`src/rtl/uart_tx_sequencer_pkg.sv`:
```
// Shared types and default widths for the UART transmit sequencer and its board-level wrapper.
// No logic here; the state encoding is visible so a waveform viewer shows names, not numbers.
package uart_tx_sequencer_pkg;

  localparam int DBITS_DEF      = 8;
  localparam int FIFO_EXP_DEF   = 2;
  localparam int GAP_CYCLES_DEF = 16;

  typedef enum logic [1:0] {
    IDLE,
    START,
    WAIT,
    GAP
  } tx_seq_state_t;

endpackage

```
`src/rtl/uart_tx_sequencer_if.sv`:
```
// Control, transmitter-handshake and status signals of the sequencer, bundled as one port.
// The slave side is the sequencer itself; the master side is the switches/buttons/transmitter.
interface uart_tx_sequencer_if
  import uart_tx_sequencer_pkg::*;
#(
  parameter int DBITS    = DBITS_DEF,
  parameter int FIFO_EXP = FIFO_EXP_DEF
);

  logic                load;
  logic [DBITS-1:0]    load_data;
  logic                send_one;
  logic                send_all;
  logic                tx_done;
  logic                tx_start;
  logic [DBITS-1:0]    tx_data;
  logic [DBITS-1:0]    oldest;
  logic [FIFO_EXP:0]   count;
  logic                full;
  logic                empty;
  logic                busy;

  modport master (
    output load, load_data, send_one, send_all, tx_done,
    input  tx_start, tx_data, oldest, count, full, empty, busy
  );

  modport slave (
    input  load, load_data, send_one, send_all, tx_done,
    output tx_start, tx_data, oldest, count, full, empty, busy
  );

endinterface

```
`src/rtl/uart_tx_sequencer_byte_ring_buffer.sv`:
```
// Small byte ring buffer: push at tail, pop at head, head byte decoded from registered state.
// Push visible next cycle; a push while full is dropped, a pop while empty is ignored.
module uart_tx_sequencer_byte_ring_buffer
  import uart_tx_sequencer_pkg::*;
#(
  parameter int DBITS    = DBITS_DEF,
  parameter int FIFO_EXP = FIFO_EXP_DEF
) (
  input  logic                clk,
  input  logic                reset,
  input  logic                push,
  input  logic [DBITS-1:0]    push_dat,
  input  logic                pop,
  output logic [DBITS-1:0]    head_dat,
  output logic [FIFO_EXP:0]   count,
  output logic                full,
  output logic                empty
);

  localparam int DEPTH = 2 ** FIFO_EXP;

  logic [DBITS-1:0]    mem_q [DEPTH];
  logic [FIFO_EXP-1:0] head_q, head_d;
  logic [FIFO_EXP-1:0] tail_q, tail_d;
  logic [FIFO_EXP:0]   count_q, count_d;
  logic                push_ok;
  logic                pop_ok;

  // count never exceeds DEPTH, so its MSB alone marks the full condition
  assign full     = count_q[FIFO_EXP];
  assign empty    = (count_q == '0);
  assign count    = count_q;
  assign head_dat = empty ? '0 : mem_q[head_q];

  always_comb begin
    push_ok = push && !full;
    pop_ok  = pop && !empty;
    head_d  = head_q;
    tail_d  = tail_q;
    count_d = count_q;
    if (push_ok) tail_d = tail_q + 1'b1;
    if (pop_ok)  head_d = head_q + 1'b1;
    if (push_ok && !pop_ok)      count_d = count_q + 1'b1;
    else if (!push_ok && pop_ok) count_d = count_q - 1'b1;
  end

  always_ff @(posedge clk) begin
    if (reset) begin
      head_q  <= '0;
      tail_q  <= '0;
      count_q <= '0;
    end else begin
      head_q  <= head_d;
      tail_q  <= tail_d;
      count_q <= count_d;
    end
  end

  always_ff @(posedge clk) begin
    if (push_ok) mem_q[tail_q] <= push_dat;
  end

endmodule

```
`src/rtl/uart_tx_sequencer.sv`:
```
// Buffers switch bytes and feeds them to the UART transmitter one frame or a whole drain at a time.
// send_* to tx_start is 2 cycles; sends while busy or empty are dropped, loads while full are dropped.
module uart_tx_sequencer
  import uart_tx_sequencer_pkg::*;
#(
  parameter int DBITS      = DBITS_DEF,
  parameter int FIFO_EXP   = FIFO_EXP_DEF,
  parameter int GAP_CYCLES = GAP_CYCLES_DEF
) (
  input  logic                  clk_100MHz,
  input  logic                  reset,
  uart_tx_sequencer_if.slave    bus
);

  localparam int GAP_W = (GAP_CYCLES > 1) ? $clog2(GAP_CYCLES) : 1;
  localparam logic [FIFO_EXP:0] ONE = 1;

  tx_seq_state_t      state_q, state_d;
  logic               drain_q, drain_d;
  logic               tx_start_q, tx_start_d;
  logic [DBITS-1:0]   tx_data_q, tx_data_d;
  logic [GAP_W-1:0]   gap_q, gap_d;

  logic [DBITS-1:0]   head_dat;
  logic [FIFO_EXP:0]  count;
  logic               full;
  logic               empty;
  logic               pop;
  logic               more_left;

  uart_tx_sequencer_byte_ring_buffer #(
    .DBITS    (DBITS),
    .FIFO_EXP (FIFO_EXP)
  ) u_ring (
    .clk      (clk_100MHz),
    .reset    (reset),
    .push     (bus.load),
    .push_dat (bus.load_data),
    .pop      (pop),
    .head_dat (head_dat),
    .count    (count),
    .full     (full),
    .empty    (empty)
  );

  // a byte pushed on the same cycle as the pop still belongs to the current drain
  assign more_left = (count > ONE) || (bus.load && !full);

  always_comb begin
    state_d    = state_q;
    drain_d    = drain_q;
    gap_d      = gap_q;
    tx_start_d = 1'b0;
    tx_data_d  = tx_data_q;
    pop        = 1'b0;
    unique case (state_q)
      IDLE: begin
        if (!empty) begin
          if (bus.send_all) begin
            drain_d = 1'b1;
            state_d = START;
          end else if (bus.send_one) begin
            drain_d = 1'b0;
            state_d = START;
          end
        end
      end
      START: begin
        tx_data_d  = head_dat;
        tx_start_d = 1'b1;
        state_d    = WAIT;
      end
      WAIT: begin
        if (bus.tx_done) begin
          pop = 1'b1;
          if (drain_q && more_left) begin
            gap_d   = GAP_W'(GAP_CYCLES - 1);
            state_d = GAP;
          end else begin
            drain_d = 1'b0;
            state_d = IDLE;
          end
        end
      end
      GAP: begin
        if (gap_q == '0) state_d = START;
        else             gap_d   = gap_q - 1'b1;
      end
      default: state_d = IDLE;
    endcase
  end

  always_ff @(posedge clk_100MHz) begin
    if (reset) begin
      state_q    <= IDLE;
      drain_q    <= 1'b0;
      gap_q      <= '0;
      tx_start_q <= 1'b0;
      tx_data_q  <= '0;
    end else begin
      state_q    <= state_d;
      drain_q    <= drain_d;
      gap_q      <= gap_d;
      tx_start_q <= tx_start_d;
      tx_data_q  <= tx_data_d;
    end
  end

  assign bus.tx_start = tx_start_q;
  assign bus.tx_data  = tx_data_q;
  assign bus.oldest   = head_dat;
  assign bus.count    = count;
  assign bus.full     = full;
  assign bus.empty    = empty;
  assign bus.busy     = (state_q != IDLE);

endmodule

```
`src/flat_wrapper.sv`:
```
// flat-port wrapper written by rule: the top's interface ports become plain ports
module uart_tx_sequencer_flat import uart_tx_sequencer_pkg::*;
#(
  parameter int DBITS      = DBITS_DEF,
  parameter int FIFO_EXP   = FIFO_EXP_DEF,
  parameter int GAP_CYCLES = GAP_CYCLES_DEF
)
  (clk_100MHz, reset, bus_load, bus_load_data, bus_send_one, bus_send_all, bus_tx_done, bus_tx_start, bus_tx_data, bus_oldest, bus_count, bus_full, bus_empty, bus_busy);
  uart_tx_sequencer_if #(.DBITS(DBITS), .FIFO_EXP(FIFO_EXP)) bus_i ();
  input  logic clk_100MHz;
  input  logic reset;
  input wire logic [$bits(bus_i.load)-1:0] bus_load;
  input wire logic [$bits(bus_i.load_data)-1:0] bus_load_data;
  input wire logic [$bits(bus_i.send_one)-1:0] bus_send_one;
  input wire logic [$bits(bus_i.send_all)-1:0] bus_send_all;
  input wire logic [$bits(bus_i.tx_done)-1:0] bus_tx_done;
  output wire logic [$bits(bus_i.tx_start)-1:0] bus_tx_start;
  output wire logic [$bits(bus_i.tx_data)-1:0] bus_tx_data;
  output wire logic [$bits(bus_i.oldest)-1:0] bus_oldest;
  output wire logic [$bits(bus_i.count)-1:0] bus_count;
  output wire logic [$bits(bus_i.full)-1:0] bus_full;
  output wire logic [$bits(bus_i.empty)-1:0] bus_empty;
  output wire logic [$bits(bus_i.busy)-1:0] bus_busy;
  assign bus_i.load = bus_load;
  assign bus_i.load_data = bus_load_data;
  assign bus_i.send_one = bus_send_one;
  assign bus_i.send_all = bus_send_all;
  assign bus_i.tx_done = bus_tx_done;
  assign bus_tx_start = bus_i.tx_start;
  assign bus_tx_data = bus_i.tx_data;
  assign bus_oldest = bus_i.oldest;
  assign bus_count = bus_i.count;
  assign bus_full = bus_i.full;
  assign bus_empty = bus_i.empty;
  assign bus_busy = bus_i.busy;
  uart_tx_sequencer #(.DBITS(DBITS), .FIFO_EXP(FIFO_EXP), .GAP_CYCLES(GAP_CYCLES)) u_core (.clk_100MHz(clk_100MHz), .reset(reset), .bus(bus_i));
endmodule
```
`config.mk`:
```
export PLATFORM = asap7
export DESIGN_NAME = uart_tx_sequencer_flat
export DESIGN_NICKNAME = d
export VERILOG_FILES = /design/src/rtl/uart_tx_sequencer_pkg.sv /design/src/rtl/uart_tx_sequencer_if.sv /design/src/rtl/uart_tx_sequencer_byte_ring_buffer.sv /design/src/rtl/uart_tx_sequencer.sv /design/src/flat_wrapper.sv
export SDC_FILE = /design/constraint.sdc
export NUM_CORES = 1
export LEC_CHECK = 0
export BUFFER_PORTS_ARGS = -buffer_cell BUFx2_ASAP7_75t_R
export CAP_MARGIN = 5
export CORE_ASPECT_RATIO = 1.75
export CORE_MARGIN = 1
export CORE_UTILIZATION = 40
export CORNER = WC
export CTS_CLUSTER_DIAMETER = 20
export DETAILED_ROUTE_END_ITERATION = 16
export PLACE_DENSITY_LB_ADDON = 0.3
export SYNTH_ARGS = -nofsm -noshare
export SYNTH_HDL_FRONTEND = slang
export SYNTH_SLANG_ARGS = --single-unit
```
`constraint.sdc`:
```
# times in ps, capacitances in fF
create_clock -name clk_100MHz -period 770 [get_ports clk_100MHz]
set_input_delay 77 -clock clk_100MHz [delete_from_list [all_inputs] [get_ports clk_100MHz]]
set_output_delay 77 -clock clk_100MHz [all_outputs]
set_load 1 [all_outputs]
```
==> impl_summary.log, run 1 <==
INFO  metric status = finished, final reports clean
INFO  metric worst_setup_path_start_kind = flop
INFO  metric syn_area_per_cell = 0.127 µm²
INFO  metric powerDensity = 5000 nW/µm²
INFO  metric power.total = 0.000222 W
INFO  metric worst_path_max_delay_cell = DFFHQNx2
INFO  metric fin_hold_ws = 26.4 ps
INFO  metric tns = 0 ps
INFO  metric design.core.area = 93.9 µm²
INFO  metric worstPathArrival = 435 ps
INFO  metric worst_setup_hold_path_clk_slew = 30 ps
INFO  metric synth-seq-cells = 57
INFO  metric finalWorstPathRequiredPeriod = slightly above 500 ps
INFO  metric drc = 0
INFO  metric p_seq_share = 50.5%
INFO  metric fin_worst_skew = 4.64 ps
INFO  metric via_per_inst = 5.82
INFO  metric crit_path_cell_trace = NAND2x1, OA211x2, OA21x2, BUFx2
INFO  metric final_antenna_net_count = 0
INFO  metric worst_r2r_endpoint = u_core.u_ring.head_q[1]
INFO  metric hold_buffers = 0
INFO  metric cts_tree = built
INFO  metric net-switching-power = ~0.000062 W
INFO  metric grt_max_degree = 33
INFO  metric synth-seq-area-share = 42.8%
INFO  metric yosysWarningCount = 1
INFO  metric hold_violations = 0
INFO  metric timing.critical_path.fanout_max = 32
INFO  metric routed-wl-m4 = 40 µm
INFO  metric dr.first_iter.drc_count = 41
INFO  metric critical_path_required = 693 ps
INFO  metric rsz0062_at_grt = no
INFO  metric drv_cap = 0
INFO  metric syn_inst = between 300 and 400
INFO  metric timing_max_transition_violations_final = 0
INFO  metric clockBufferDepth = 2
INFO  metric cts_htree_levels = 3
INFO  metric post_drt_wl_per_cell = between 1.5 and 2 µm
INFO  metric worst_r2r_path_depth = 5
INFO  metric hold_path.startpoint = bus_load_data[6]
INFO  metric die_area = 142 µm²
INFO  metric ctsRootBufferMaster = BUFx4
INFO  metric post_route_cells_drive_above_1_share = 32.7%
INFO  metric routed-via-count = 2,519
INFO  metric grt.total_usage = 6.21%
INFO  metric worst_ir_drop_vdd = 0.00105 V
INFO  metric cell_variety_after_synth = 28
INFO  metric cts_num_sinks = 57
INFO  metric timing.critical_path.slowest_cell_delay = 180 ps
INFO  metric placement.io_buffers = 36
INFO  metric worst_hold_path.num_cells = 2
INFO  metric drt_first_pass_iters = 4
INFO  metric critPathCaptureType = output pin
INFO  metric dpl.hpwl = 509 µm
INFO  metric dpl_cell_area = 42.7 µm²
INFO  metric worst_slew_margin_rel = 29.4%
INFO  metric fp.dieH = 15.0 µm
INFO  metric syn-cell-area = 38.8 µm²
INFO  metric period_share = 66.4%
INFO  metric power.share.switching = 27.9%
INFO  metric post-cts-setup-buffer-count = 0
INFO  metric m2Wirelength = 256 µm
INFO  metric m3_routed_wirelength = about 350 µm
INFO  metric critical_path.reg2reg.startpoint = u_core.state_q[0]
INFO  metric final_nets = 348
INFO  metric dp_cells = 417
INFO  metric row_count = 47
INFO  metric post_cts_resized = 0
INFO  metric grt_overflow = 0
INFO  metric totalWireLength = 680 µm
INFO  metric clkLatencyLatePin = 87 ps
INFO  metric cts_made_buffers = 9
INFO  metric setup-violations-final = 0
INFO  metric reg2reg_slack = between 300 and 400 ps
INFO  metric post_layout_nonfiller_instances = 433
INFO  metric postLayoutCellArea = 44.3 µm²
INFO  metric worst-setup-path-type = reg2out
INFO  metric design.portCount = 37
INFO  metric cellInternalPower = 0.000159 W
INFO  metric synth.net_count = 319
INFO  metric tightest_slew = 226 ps
INFO  metric number_of_global_route_vias_before_repair = roughly 2,400
INFO  metric fp.dieW = ~9.4 µm
INFO  metric antenna-diode-count = 0
INFO  metric start_util = 41.3%
INFO  metric pwr-share-clk = 23.0%
INFO  metric power_leakage = 524 nW
INFO  metric fmax = 1950 MHz
INFO  metric hold_path_end = u_core.u_ring.mem_q[0][6]
INFO  metric gp_routability_congestion = 0.562
INFO  metric synthToLayoutAreaGrowth = 14.2%
INFO  metric worstHoldPathType = in2reg
INFO  metric combinationalPowerShare = 26.5%
INFO  metric global_route_wire_length_before_repair = between 1000 and 1500 µm
power by group through the flow:
| stage | logic [W] | clock network, W | registers [W] |
|---|---|---|---|
| 2_1_floorplan | 0.0000531 | 0 | 0.000112 |
| 3_3_place_gp | 0.0000584 | 0 | 0.000115 |
| 3_5_place_dp | 0.0000588 | 0 | 0.000115 |
| 4_1_cts | 0.0000592 | 0.0000518 | 0.000112 |
| 5_1_grt | 0.0000622 | 0.0000540 | 0.000113 |
| 6_report | 0.0000587 | 0.0000510 | 0.000112 |
worst max-delay path by stage:
stage,from,to,slack [ps],cells past startpoint
after detailed placement,u_core.state_q[0],u_core.u_ring.head_q[1],334,5
after floorplan,u_core.u_ring.count[2],flop,413,6
after global placement,u_core.state_q[0],u_core.u_ring.head_q[1],338,5
final,flop,bus_oldest[1],258,4
after global routing,flop,bus_oldest[6],240,4
after CTS,flop,bus_oldest[7],253,4
logic make-up (layout without fill, tap and decap cells):
kind of cell	count (synthesis)	count (layout)	synth area share, %
simple gates	98	98	22.9
compound gates	89	89	23.6
flops	57	57	42.8
buf+inv	55	89	8.15
xor+xnor	6	6	2.48
layer usage:
| layer | global-route usage (%) | share of wire [%] | up-vias |
|---|---|---|---|
| M7 | 0 | 0 | - |
| M6 | 0 | 0 | 0 |
| M5 | 3.57 | 4.9 | 0 |
| M4 | 1.89 | 5.9 | 31 |
| M3 | 13.1 | 52 | 103 |
| M2 | 11.6 | 38 | 1314 |
| M1 | - | - | 1071 |
stage by stage:
step | utilization (%) | setup slack [ps]
4_1_cts | 47.2 | 253
3_5_place_dp | 45.4 | 334
5_1_grt | 47.2 | 240
2_1_floorplan | - | 413
3_3_place_gp | 45.4 | 338
6_report | 47.2 | 258
flip-flops by register name, indices dropped and copies added, names as in the netlist, 2 cells and up, named ones only:
register              flops
u_core.state_q            2
u_core.u_ring.head_q      2
u_core.bus.tx_data        8
u_core.gap_q              4
u_core.u_ring.mem_q      32
u_core.u_ring.tail_q      2
u_core.u_ring.count       3
synthesized netlist by cell type, drive strengths merged:
cell type / instances / share of area [%]
AND2: 6 / 1.8
AND3: 17 / 3.8
AND4: 4 / 1.1
AO21: 40 / 9.1
AO221: 1 / 0.38
AO32: 1 / 0.30
AOI21: 1 / 0.30
AOI211: 1 / 0.45
AOI221: 2 / 1.1
BUF: 18 / 3.9
DFFHQN: 57 / 43
INV: 37 / 4.2
NAND2: 30 / 6.9
NOR2: 33 / 7.4
OA21: 22 / 5.8
OA211: 19 / 5.7
OAI21: 2 / 0.60
OR2: 2 / 0.45
OR3: 4 / 0.90
OR4: 2 / 0.53
XNOR2: 3 / 1.2
XOR2: 3 / 1.2
critical path: cells and delay by family, from the launching register on:
kind	cells	cell delay, ps
AOI/OAI and AO/OA	2	105
buffers and inverters	1	33
DFF	1	180
and+or+nand+nor	1	26
cells in the final DEF, fill, tap and decap left out, drive strengths merged, types with 3 or more instances in the layout:
| cell | count |
|---|---|
| INV | 38 |
| AND4 | 4 |
| AND3 | 17 |
| XOR2 | 3 |
| NOR2 | 33 |
| AND2 | 6 |
| OA21 | 22 |
| OR3 | 4 |
| BUF | 51 |
| AO21 | 40 |
| DFFHQN | 57 |
| XNOR2 | 3 |
| NAND2 | 30 |
| OA211 | 19 |
layout make-up:
cell class,count,area [µm²]
Multi-Input combinational cell,193,19.0
Fill cell,514,49.6
Clock inverter,1,0.0729
Inverter,37,1.63
Clock buffer,15,1.57
Timing Repair Buffer,36,2.62
Sequential cell,57,16.6
Tap cell,94,2.74
Note: power is estimated with default switching activity, not from simulation.
==> run 2, diff against run 1 <==
Settings changed: ABC_AREA set to 1.
Clock period 770 ps to 420 ps, I/O delays scaled along.
==> run 2 against run 1 <==
Clock skew grew 1.3 ps. Final area grew 11%. Register-to-register slack lost 280 ps. Global-route usage grew 0.25 points. Setup slack lost 250 ps. Core utilization grew 1.6 points. Cell count grew 13%. Die area grew 4.6%. Synthesized cell count grew 7.9%. Via count grew 8.0%. Critical endpoint is now bus_oldest[7].
==> impl_summary.log, run 2 <==
INFO  metric setup-violations-final = 0 (unchanged)
INFO  metric synthTopCellsByArea = DFFHQNx1 (41%), AOI21x1 (8.5%), OA21x2 (8.2%)
INFO  metric grt_overflow = 0 (unchanged)
INFO  metric period_share = 98.2%
INFO  metric cell_types_with_the_highest_counts_after_synthesis = DFFHQNx1 (57), INVx1 (55), AO21x1 (38), OA21x2 (33), AOI21x1 (30)
INFO  metric grt_max_degree = 18 (-45%)
INFO  metric fmax = 2430 MHz
INFO  metric start_util = 40.7% (-0.67 points)
INFO  metric gp_routability_congestion = 0.547 (-2.7%)
INFO  metric finalWorstPathRequiredPeriod = around 410 ps
INFO  metric fp.dieW = 9.65 µm (+2.2%)
INFO  metric power.total = 0.000516 W (+130%)
INFO  metric worst_ir_drop_vdd = 0.00196 V (+86%)
INFO  metric drt_first_pass_iters = 3 (-1)
INFO  metric synth.net_count = 343 (+7.5%)
INFO  metric worstHoldPathType = in2reg
INFO  metric dp_cells = 457 (+9.6%)
INFO  metric row_count = 49 (+4.3%)
INFO  metric cts_made_buffers = 9 (unchanged)
INFO  metric design.portCount = 37 (unchanged)
INFO  metric cts_tree = built
INFO  metric final_nets = 405 (+16%)
INFO  metric synth_top_area_cell = DFFHQNx1
INFO  metric die_area = 148 µm² (+4.6%)
INFO  metric layer_with_the_highest_usage = M3
INFO  metric totalWireLength = 718 µm (+5.6%)
INFO  metric clkLatencyLatePin = 88 ps (about the same)
INFO  metric post_drt_wl_per_cell = 1.46 µm (-6.9%)
INFO  metric max_flop_register = u_core.u_ring.mem_q
INFO  metric layout_commonest_cell = DFFHQNx1
INFO  metric async_flop_share = 0% (unchanged)
INFO  metric synthToLayoutAreaGrowth = 19.9%
INFO  metric worst_setup_path_start_kind = flop
INFO  metric cts_num_sinks = 57 (unchanged)
INFO  metric grt.total_usage = 6.46% (+0.25 points)
INFO  metric post_layout_nonfiller_instances = 491 (+13%)
INFO  metric use_m2 = 11.8% (+0.16 points)
INFO  metric synth_flop_cell = DFFHQNx1
INFO  metric post_route_cells_drive_above_1_share = 33.3% (+0.59 points)
INFO  metric synth.top_cell.area_share = 40.6% (-2.3 points)
INFO  metric antenna-diode-count = 0 (unchanged)
INFO  metric use_m4 = 2.47% (+0.58 points)
INFO  metric synth-seq-cells = 57 (unchanged)
INFO  metric via_per_inst = 5.54 (-4.7%)
INFO  metric cts_htree_levels = 3 (unchanged)
INFO  metric use_m3 = 14.1% (+1.0 points)
INFO  metric routed-via-count = 2,721 (+8.0%)
INFO  metric timing_max_transition_violations_final = 0 (unchanged)
INFO  metric worst_setup_hold_path_clk_slew = 29 ps (about the same)
INFO  metric critical_path_required = 378 ps (-315 ps)
INFO  metric fp.dieH = 15.4 µm (+2.4%)
INFO  metric dpl.hpwl = 538 µm (+5.8%)
INFO  metric cell_variety_after_synth = 26 (-7.1%)
INFO  metric synth-seq-area-share = 40.6% (-2.3 points)
INFO  metric flip_flop_count_of_the_largest_register_after_layout = 32 (unchanged)
INFO  metric clockBufferDepth = 2 (unchanged)
INFO  metric design.core.area = 101 µm² (+7.3%)
INFO  metric final_cell_mix = DFFHQNx1 (57), INVx1 (55), BUFx2 (52)
INFO  metric drv_cap = 0 (unchanged)
INFO  metric powerDensity = 10,500 nW/µm² (+110%)
INFO  metric fin_worst_skew = 5.91 ps (+1.27 ps)
INFO  metric tightest_slew = 123 ps (-102 ps)
INFO  metric drc = 0 (unchanged)
INFO  metric final_antenna_net_count = 0 (unchanged)
INFO  metric power_leakage = 569 nW (+8.5%)
INFO  metric hold_violations = 0 (unchanged)
INFO  metric worst-setup-path-type = reg2out
INFO  metric yosysWarningCount = 1 (unchanged)
INFO  metric global_route_wire_length_before_repair = 1190 µm (+9.1%)
INFO  metric ctsRootBufferMaster = BUFx4
INFO  metric syn_inst = 329 (+7.9%)
INFO  metric timing.critical_path.fanout_max = 8 (-75%)
INFO  metric syn-cell-area = 41.0 µm² (+5.6%)
INFO  metric worst_slew_margin_rel = 61.4% (+32 points)
INFO  metric rsz0062_at_grt = yes
INFO  metric status = finished, final reports clean
INFO  metric critPathCaptureType = output pin
INFO  metric worstPathArrival = 370 ps (-64 ps)
INFO  metric syn_area_per_cell = 0.125 µm² (-2.1%)
INFO  metric dr.first_iter.drc_count = 25 (-39%)
INFO  metric placement.io_buffers = 36 (unchanged)
INFO  metric number_of_global_route_vias_before_repair = 2,698 (+13%)
INFO  metric top_count_cell_post_synth = DFFHQNx1
run 2: changes by cell type after synthesis, sizes merged, moves of 3 or more:
cell   delta
AND3     -10
AND4      -3
AOI21    +29
BUF       -4
INV      +23
NAND3     +4
NOR2      -5
OA21     +11
OA211    -19
OAI21    +16
XNOR2     -3
run 2: area by class of cell:
cell class | instances | area (µm²)
multi-input cells | 198 | 20.2
flip-flops and latches | 57 | 16.6
repair buffers | 65 | 5.04
inverters | 60 | 3.02
clock buffers | 13 | 1.39
well taps | 98 | 2.86
fillers | 554 | 51.6
run 2: worst paths after layout:
check | endpoint | depth (start not counted) | slack, ps | start
max | bus_oldest[7] | 6 | 8 | flop
min | u_core.u_ring.tail_q[0] | 3 | 13 | bus_load
max reg2reg | u_core.u_ring.mem_q[2][2] | 7 | 47 | u_core.u_ring.count[2]
min reg2reg | u_core.gap_q[3] | 1 | 85 | u_core.gap_q[3]
run 2: layer usage:
metal  wire length (µm)  part of all wire [%]  vias up
M1                    -                     -     1173
M2                  249                    35     1421
M3                  390                    54       93
M4                   46                   6.4       34
M5                   32                   4.5        0
M6                    0                     0        0
M7                    0                     0        -
run 2: cell families after synthesis:
family	Yosys count	synth area share [%]
AOI/OAI and AO/OA	119	30.0
buffers and inverters	74	10.1
and+or+nand+nor	77	18.5
xor gates and xnor gates	2	0.783
DFF	57	40.6
run 2: timing repair:
item                       4_1_cts  5_1_grt
pin swaps                        1       17
resized for setup                6       14
setup buffers                    4        7
cloned                           0        2
hold buffers                     8        0
hold endpoints to repair        31        0
setup endpoints to repair        8        8
run 2: through the flow:
stage	instance area [µm²]	TNS [ps]	setup WS [ps]	hold WS, ps	util [%]
after detailed placement	45.7	0	49.5	83.7	45.4
after global placement	45.7	0	50.5	81.8	45.4
after global routing	49.1	-51.5	-10.3	8.15	48.8
final	49.1	0	7.70	13.2	48.8
after floorplan	41.0	0	68.1	54.7	-
after CTS	48.1	0	0.0661	11.1	47.7
run 2: worst max-delay path: stages (launching register included):
cell and delay [ps]:
DFFHQNx1 97, BUFx3 49, OA21x2 39, OA21x2 27, OAI21x1 25, INVx1 17, BUFx3 28
run 2: power by group:
group          leakage, nW  total [W]  internal, W  switching [W]
clock network         22.9  0.0000854    0.0000447      0.0000406
logic                  378   0.000199    0.0000983       0.000101
registers              168   0.000231     0.000202      0.0000294
==> run 3, diff against run 2 <==
==> constraint.sdc (replaced) <==
# times in ps, capacitances in fF
create_clock -name clk_100MHz -period 420 [get_ports clk_100MHz]
set_input_delay 84 -clock clk_100MHz [delete_from_list [all_inputs] [get_ports clk_100MHz]]
set_output_delay 84 -clock clk_100MHz [all_outputs]
set_load 1 [all_outputs]
==> run 3 against run 2 <==
Clock-buffer cell count is 1 higher. Setup slack got worse by 47 ps. Highest routed layer unchanged. Largest cell class unchanged. The run now ends with setup timing unresolved. Register-to-register slack about the same. Routed wire length is 2.5% higher. Die area unchanged. Critical path depth unchanged. Global-route usage increased by 0.16 points. Final area down 1.6%. Sequential share of layout area is 0.59 points higher.
==> impl_summary.log, run 3 (synthesis gave the netlist of run 2 again) <==
INFO  metric clkLatencyLatePin = 88 ps (about the same)
INFO  metric fin_worst_skew = 6.63 ps (+0.719 ps)
INFO  metric fp.dieH = 15.4 µm (unchanged)
INFO  metric critPathCaptureType = output pin
INFO  metric routed-via-count = 2,708 (-0.48%)
INFO  metric layout.core_utilization = 48.0% (-0.80 points)
INFO  metric grt.total_usage = 6.62% (+0.16 points)
INFO  metric hold_path_end = u_core.u_ring.mem_q[1][3]
INFO  metric filler_cell_count = 556 (+0.36%)
INFO  metric dpl.hpwl = 573 µm (+6.4%)
INFO  metric cts_htree_levels = 3 (unchanged)
INFO  metric critical_path.reg2reg.startpoint = u_core.state_q[0]
INFO  metric layout_commonest_cell = DFFHQNx1
INFO  metric flip_flop_count_of_the_largest_register_after_layout = 32 (unchanged)
INFO  metric period_share = 109% (+11 points)
INFO  metric worstPathArrival = 376 ps (+5 ps)
INFO  metric m3_routed_wirelength = 400 µm (+2.6%)
INFO  metric ctsRootBufferMaster = BUFx4
INFO  metric hold_buffers = 0 (-8)
INFO  metric dr.first_iter.drc_count = 40 (+60%)
INFO  metric worst-setup-path-type = reg2out
INFO  metric worst_setup_path_start_kind = flop
INFO  metric grt_overflow = 0 (unchanged)
INFO  metric worst_r2r_endpoint = u_core.bus.tx_data[2]
INFO  metric dpl_cell_area = 45.8 µm² (+0.16%)
INFO  metric power_leakage = 558 nW (-2.0%)
INFO  metric fp.dieW = 9.65 µm (unchanged)
INFO  metric antenna-diode-count = 0 (unchanged)
INFO  metric worst_r2r_path_depth = 5 (-2)
INFO  metric cts_num_sinks = 57 (unchanged)
INFO  metric gp_routability_congestion = 0.555 (+1.5%)
INFO  metric die_area = 148 µm² (unchanged)
INFO  metric via_per_inst = 5.63 (+1.6%)
INFO  metric fmax = 2180 MHz (-10%)
INFO  metric number_of_global_route_vias_before_repair = 2,649 (-1.8%)
INFO  metric worst_slew_margin_rel = 61.1% (-0.30 points)
INFO  metric power.total = 0.000529 W (+2.5%)
INFO  metric timing_max_transition_violations_final = 0 (unchanged)
INFO  metric max_flop_register = u_core.u_ring.mem_q
INFO  metric cts_tree = built
INFO  metric postLayoutCellArea = 48.3 µm² (-1.6%)
INFO  metric routed-wl-m4 = 38 µm (-17%)
INFO  metric drt_first_pass_iters = 3 (unchanged)
INFO  metric post_layout_nonfiller_instances = 481 (-2.0%)
INFO  metric hold_path.startpoint = bus_load_data[3]
INFO  metric drc = 0 (unchanged)
INFO  metric rsz0062_at_grt = yes
INFO  metric final_antenna_net_count = 0 (unchanged)
INFO  metric worst_slack_at_placement = 44.9 ps (-4.65 ps)
INFO  metric powerDensity = 10,900 nW/µm² (+4.2%)
INFO  metric hold_violations = 0 (unchanged)
INFO  metric reg2reg_slack = 47 ps (about the same)
INFO  metric worst_hold_path.num_cells = 2 (-1)
INFO  metric row_count = 49 (unchanged)
INFO  metric violations = setup timing
INFO  metric setup-violations-final = 8 (+8)
INFO  metric clockBufferDepth = 2 (unchanged)
INFO  metric m2Wirelength = 266 µm (+6.8%)
INFO  metric placement.io_buffers = 36 (unchanged)
INFO  metric critical_path_required = 336 ps (-42 ps)
INFO  metric tightest_slew = 124 ps (+0.968 ps)
INFO  metric cts_made_buffers = 9 (unchanged)
INFO  metric timing.critical_path.fanout_max = 6 (-2)
INFO  metric drv_cap = 0 (unchanged)
INFO  metric finalWorstPathRequiredPeriod = 460 ps (+47.4 ps)
INFO  metric post_route_cells_drive_above_1_share = 31.9% (-1.5 points)
INFO  metric final_cell_mix = DFFHQNx1 (56), INVx1 (55), BUFx2 (42)
INFO  metric worst_slack = -39.7 ps (-47.4 ps)
INFO  metric dp_cells = 459 (+0.44%)
INFO  metric worst_setup_hold_path_clk_slew = 31 ps (+2 ps)
INFO  metric design.portCount = 37 (unchanged)
INFO  metric worstHoldPathType = in2reg
INFO  metric worst_ir_drop_vdd = 0.00206 V (+5.1%)
INFO  metric start_util = 40.7% (unchanged)
INFO  metric grt_max_degree = 18 (unchanged)
INFO  metric final_nets = 393 (-3.0%)
INFO  metric status = finished with violations
INFO  metric totalWireLength = 736 µm (+2.5%)
INFO  metric post_drt_wl_per_cell = 1.53 µm (+4.6%)
INFO  metric synthToLayoutAreaGrowth = 18.0%
INFO  metric global_route_wire_length_before_repair = 1200 µm (+1.0%)
INFO  metric design.core.area = 101 µm² (unchanged)
run 3: metal layers:
metal  part of all wire (%)  track usage, %
M2                       36            12.4
M3                       54            14.5
M4                      5.2            2.02
M5                      3.9            3.16
M6                        0               0
M7                        0               0
run 3: worst max-delay path by stage:
stage | from | end | slack (ps) | depth (start not counted)
floorplan | flop | bus_oldest[2] | 60 | 6
global placement | flop | bus_oldest[5] | 48 | 6
detailed placement | flop | bus_oldest[6] | 45 | 6
CTS | flop | bus_oldest[6] | -45 | 6
global route | flop | bus_oldest[3] | -59 | 6
finish | flop | bus_oldest[7] | -40 | 6
run 3: area by class of cell:
type,count,area [µm²],share of cell area (%)
multi-input cells,198,20.2,41.8
flip-flops and latches,57,16.6,34.4
repair buffers,53,4.11,8.51
well taps,98,2.86,5.91
inverters,60,2.77,5.73
clock buffers,14,1.68,3.47
clock inverters,1,0.0729,0.151
run 3: worst max-delay path: stages, from the launching register on:
cell and delay [ps]:
DFFHQNx1 103, BUFx3 48, OA21x2 37, OA21x2 27
OAI21x1 26, INVx1 18, BUFx3 28
run 3: per-stage QoR:
stage          setup TNS [ps]  hold slack (ps)
6_report                 -306             33.0
5_1_grt                  -452             25.9
4_1_cts                  -336             30.5
3_5_place_dp                0             82.8
3_3_place_gp                0             81.9
2_1_floorplan               0             80.0
run 3: power by group:
group          leakage (nW)  switching [W]  internal, W  total (W)
registers               169      0.0000291     0.000202   0.000231
clock network          30.5      0.0000432    0.0000577   0.000101
logic                   358       0.000101    0.0000951   0.000197
total                   558       0.000174     0.000355   0.000529
run 3: what timing repair did:
action / 4_1_cts / 5_1_grt
gates resized for setup: 14 / 1
pin swaps: 6 / 1
setup endpoints to repair: 9 / 9
setup buffers: 2 / 5
endpoints found under the hold margin: 0 / 0
